--- src/rtl/serial_subtractor.sv ---
// serial_subtractor
//   Bit-serial WIDTH-bit subtractor computing a - b - bin, LSB first, one bit
//   per clock through a single full-subtractor cell with a registered borrow.
//   An operation takes WIDTH SHIFT cycles plus one DONE cycle.
//
// Ports
//   clk    rising-edge clock
//   rst    asynchronous, active-high reset
//   start  request, sampled only in IDLE
//   a, b   minuend / subtrahend, sampled on the accepting edge
//   bin    initial borrow-in, sampled on the accepting edge
//   busy   high whenever not IDLE
//   done   one-cycle completion pulse
//   diff   result, held between operations
//   bout   final borrow out of the MSB, held between operations
//   ovf    signed overflow flag; only computed when SERIAL_SUB_SIGNED_EN is
//          defined, otherwise tied to 0
//
// Optional feature macro: SERIAL_SUB_SIGNED_EN
//
// state | meaning
// ------+--------------------------------------------------------------
// IDLE  | waiting for start; operands and borrow loaded on accept
// SHIFT | one bit pair through the full-subtractor cell per cycle
// DONE  | done pulse, results valid; returns to IDLE next cycle

module serial_subtractor #(
  parameter int WIDTH = 8
) (
  input  logic             clk,
  input  logic             rst,
  input  logic             start,
  input  logic [WIDTH-1:0] a,
  input  logic [WIDTH-1:0] b,
  input  logic             bin,
  output logic             busy,
  output logic             done,
  output logic [WIDTH-1:0] diff,
  output logic             bout,
  output logic             ovf
);

  localparam int CW = $clog2(WIDTH);

  typedef enum logic [1:0] {
    IDLE  = 2'd0,
    SHIFT = 2'd1,
    DONE  = 2'd2
  } state_t;

  state_t           state;
  logic [WIDTH-1:0] a_sr;
  logic [WIDTH-1:0] b_sr;
  logic [WIDTH-2:0] res_sr;
  logic             borrow;
  logic [CW-1:0]    cnt;

  logic             x, y, d, bo;
  logic [WIDTH-1:0] res_nxt;

  // Full-subtractor cell and the result word as it looks after this bit.
  assign x       = a_sr[0];
  assign y       = b_sr[0];
  assign d       = x ^ y ^ borrow;
  assign bo      = (~x & y) | (~(x ^ y) & borrow);
  assign res_nxt = {d, res_sr};

`ifndef SERIAL_SUB_SIGNED_EN
  assign ovf = 1'b0;
`endif

  always_ff @(posedge clk or posedge rst) begin
    if (rst) begin
      state  <= IDLE;
      a_sr   <= '0;
      b_sr   <= '0;
      res_sr <= '0;
      borrow <= 1'b0;
      cnt    <= '0;
      busy   <= 1'b0;
      done   <= 1'b0;
      diff   <= '0;
      bout   <= 1'b0;
`ifdef SERIAL_SUB_SIGNED_EN
      ovf    <= 1'b0;
`endif
    end else begin
      case (state)
        IDLE: begin
          done <= 1'b0;
          if (start) begin
            a_sr   <= a;
            b_sr   <= b;
            borrow <= bin;
            cnt    <= '0;
            busy   <= 1'b1;
            state  <= SHIFT;
          end
        end
        SHIFT: begin
          a_sr   <= a_sr >> 1;
          b_sr   <= b_sr >> 1;
          res_sr <= res_nxt[WIDTH-1:1];
          borrow <= bo;
          cnt    <= cnt + 1'b1;
          if (cnt == CW'(WIDTH - 1)) begin
            diff  <= res_nxt;
            bout  <= bo;
`ifdef SERIAL_SUB_SIGNED_EN
            // Overflow when the borrow into the MSB differs from the borrow out.
            ovf   <= borrow ^ bo;
`endif
            done  <= 1'b1;
            state <= DONE;
          end
        end
        DONE: begin
          done  <= 1'b0;
          busy  <= 1'b0;
          state <= IDLE;
        end
        default: begin
          done  <= 1'b0;
          busy  <= 1'b0;
          state <= IDLE;
        end
      endcase
    end
  end

endmodule
--- config.mk ---
export PLATFORM = ihp-sg13g2
export DESIGN_NAME = serial_subtractor
export DESIGN_NICKNAME = d
export VERILOG_FILES = /design/src/rtl/serial_subtractor.sv
export SDC_FILE = /design/constraint.sdc
export NUM_CORES = 1
export LEC_CHECK = 0
export BUFFER_PORTS_ARGS = -buffer_cell sg13g2_buf_2
export CAP_MARGIN = 20
export CORE_UTILIZATION = 42
export CTS_CLUSTER_DIAMETER = 30
export DETAILED_ROUTE_END_ITERATION = 16
export PLACE_DENSITY_LB_ADDON = 0.25
export SLEW_MARGIN = 10
export SYNTH_ARGS = -nofsm -noshare
export SYNTH_HDL_FRONTEND = slang
export SYNTH_SLANG_ARGS = --single-unit
export TNS_END_PERCENT = 100
--- constraint.sdc ---
create_clock -name clk -period 3.6 [get_ports clk]
set_input_delay 0.72 -clock clk [delete_from_list [all_inputs] [get_ports clk]]
set_output_delay 0.72 -clock clk [all_outputs]
set_load 0.05 [all_outputs]
==> run summary <==
The run finished with clean final reports. The required arrival time at the worst endpoint came out at 3.70 ns. The final layout net count is 199. The number of tapcells is 0. The count of port buffers added during placement came out at 30.

The number of global-route vias before repair is 1256. In the routed layout, each cell is associated on average with a via count of 6.06. The first detailed-routing pass ran for 4 iterations. The synthesized netlist cell count came out at 132. The routed design could run at a clock period as short as 1.39 ns.

The quantity of hold-fixing buffers added after cts is 0. The mean area per synthesized cell is 24.6 um2. The TritonCTS buffer count is 9. The number of design rule violations left after detail routing came out at 0. The number of top-level pins came out at 32. The core area is 7260 um2.

The placement row count is 22. The initial detailed-routing violation count came out at 44. The count of filler cells inserted in the layout came out at 397. The worst setup path is captured at a flip-flop. The floorplan step set the die height to 123 um.

In the synthesized netlist the dominant register cell turns out to be sg13g2_dfrbpq_1. The power per cell area is 467 nW/um2. The data arrival time of the critical path is 1.49 ns.

The class of the most critical setup path is primary input to flip-flop. The total routed wirelength came out at 4.69 mm. The largest net degree at the start of global routing is 9. The initial utilization of the core area, before any placement, comes to 44.8%. The congestion estimate from routability-driven global placement came to 0.484. Counting distinct cell types in the post-synthesis netlist gives 24.

After global routing the overflow that remains totals 0. The post-synth net total is 152. The total negative slack is 0 ns.

After clock tree synthesis, the clock-pin slew on the worst setup and hold paths is 0.04 ns. The count of final max-slew check failures came out at 0. The total number of H-tree levels came out at 3. The transition at the pin with the smallest max-transition slack came out at 0.229 ns. The tightest min-delay check is of the flip-flop to flip-flop type. The worst vdd rail ir drop came out at 1990 uV. The tree is rooted in a sg13g2_buf_4. Global routing used 4.60% of the available tracks. The maximum root-to-sink buffer count came out at 2. The area enclosed by the die boundary is 15100 um2. The mapped netlist covers 3250 um2. By instance count, the leading cell after synthesis is sg13g2_mux2_1. The worst clock skew on the final layout came out at 0.00390 ns. The register bit count reported by yosys came out at 40. The final antenna diode count is 0.

The static leakage power is 248 nW. The total count of hold-check failures in the final report was 0. For this run, the top clock speed supported by timing is 719 MHz. After synthesis, flip-flops and latches occupy 60.2% of the total area. By count the netlist is led by sg13g2_mux2_1, sg13g2_dfrbpq_1, sg13g2_inv_1. The count of warnings emitted by yosys came out at 1.

The detailed-route via count came out at 1073. The horizontal die dimension is 123 um. After synthesis, the cell types taking the most area are sg13g2_dfrbpq_1, sg13g2_mux2_1, sg13g2_o21ai_1. The worst-skew pair later-pin latency is 0.21 ns.

Setup violations remaining at the end of the flow were counted as 0. Hold timing on the final database bottoms out at a slack of 0.314 ns. The remaining antenna violation count came out at 0. Setup repair after global routing left no endpoint under its margin.

The share of the clock period used by the worst path came out at 38.6%. In the final layout, flip-flops and latches occupy 1960 um2. Once the clock tree was built, the resizer swapped 0 gates to a different size.

In this run the tightest slew margin relative to its limit is 90.9%. The post-synthesis cell type with the largest combined area is sg13g2_dfrbpq_1. Summing all multi-input logic gate instances after layout gives 1160 um2. The clock tree from TritonCTS is done. The fraction of synthesized cell area taken by the top area cell type came out at 60.2%. The sort of element at the start of the critical path is a primary input. The layout overhead on the synthesized area came out at 12.5%. Once the clock tree was built, the setup fixing pass inserted 0 buffers. The initial antenna violation count is 0. The share of post-route cells with drive strength above 1 is 24.3%. The clock drives 40 sinks.

The maximum fanout along the worst path came out at 8. The routed length per instance came out at 26.5 um. The number of max-fanout violations in the final report is 0.

The detailed-placement wirelength estimate came out at 3.63 mm. The number of max-cap violations is 0. The first global-routing pass estimated 7.86 mm of wire.
-- logic make-up after synthesis --
| family | Yosys count | share of synthesized area [%] |
|---|---|---|
| mux | 46 | 25.7 |
| flops | 40 | 60.2 |
| buf+inv | 13 | 3.79 |
| xor+xnor | 2 | 0.892 |
| other cells | 1 | 0.223 |
| compound gates | 13 | 4.13 |
| simple gates | 17 | 5.08 |
-- layout by cell type (no fill, tap or decap) --
| master | count |
|---|---|
| sg13g2_mux2_1 | 46 |
| sg13g2_dfrbpq_1 | 40 |
| sg13g2_buf_2 | 30 |
| sg13g2_buf_1 | 11 |
| sg13g2_buf_4 | 9 |
| sg13g2_inv_1 | 7 |
| sg13g2_o21ai_1 | 6 |
| sg13g2_nand2b_1 | 4 |
| sg13g2_a21oi_1 | 3 |
| sg13g2_a21o_1 | 3 |
| sg13g2_nor2_2 | 2 |
| sg13g2_and2_1 | 2 |
| sg13g2_xnor2_1 | 2 |
| sg13g2_nor3_1 | 2 |
| sg13g2_nand3b_1 | 1 |
| sg13g2_or2_1 | 1 |
| sg13g2_nor2_1 | 1 |
| sg13g2_nor2b_1 | 1 |
| sg13g2_nor4_1 | 1 |
| sg13g2_a221oi_1 | 1 |
| sg13g2_nand2b_2 | 1 |
| sg13g2_inv_4 | 1 |
| sg13g2_nand2_1 | 1 |
| sg13g2_tielo | 1 |
-- critical path: stages --
cell and delay (ns):
sg13g2_buf_2 0.07, sg13g2_nor2_2 0.05, sg13g2_nor2_2 0.18, sg13g2_buf_1 0.26, sg13g2_mux2_1 0.21
-- stage by stage --
stage                     worst slack (ns)  utilization [%]  cell area [um2]  cells  total power, mW
after CTS                             2.20             50.4             3660    177             1.73
after floorplan                       1.98                -             3250    132             1.43
after detailed placement              1.97             48.6             3530    168             1.55
after global routing                  2.15             50.4             3660    177             1.81
after global placement                2.01             48.6             3530    168             1.53
final                                 2.21             50.4             3660    177             1.71
-- area by class of cell --
type | count | share of cell area, %
inverter | 8 | 1.34
multi-input combinational | 78 | 31.8
tie | 1 | 0.198
timing repair buffer | 41 | 9.61
sequential | 40 | 53.5
clock buffer | 9 | 3.57
-- final timing paths --
check | from | end | slack (ns) | cells after the start
max reg2reg | state[1]$_DFFE_PP0P_ | a_sr[1]$_DFFE_PP0P_ | 2.42 | 5
max | start | a_sr[3]$_DFFE_PP0P_ | 2.21 | 5
max in group asynchronous | rst | cnt[0]$_DFFE_PP0P_ | 2.29 | 4
min | busy$_DFFE_PP0P_ | busy$_DFFE_PP0P_ | 0.31 | 2
min reg2reg | busy$_DFFE_PP0P_ | busy$_DFFE_PP0P_ | 0.31 | 2
min in group asynchronous | rst | a_sr[1]$_DFFE_PP0P_ | 0.80 | 2
-- power breakdown --
part	internal [mW]	switching, mW	total, mW
Clock	0.0915	0.0899	0.182
Sequential	0.892	0.0853	0.977
Combinational	0.301	0.251	0.552
Total	1.28	0.426	1.71
-- registers in the layout, summed over array words and instances (netlist names) --
signal  flops
a_sr        8
b_sr        8
res_sr      7
cnt         3
state       2
borrow      1
done        1
busy        1
diff        8
bout        1
-- metal layers --
layer	track usage, %	wire length, um
Metal4	0	45
Metal2	10.4	2280
Metal5	0	0
Metal3	8.22	2360
Note: power is estimated with default switching activity, not from simulation.
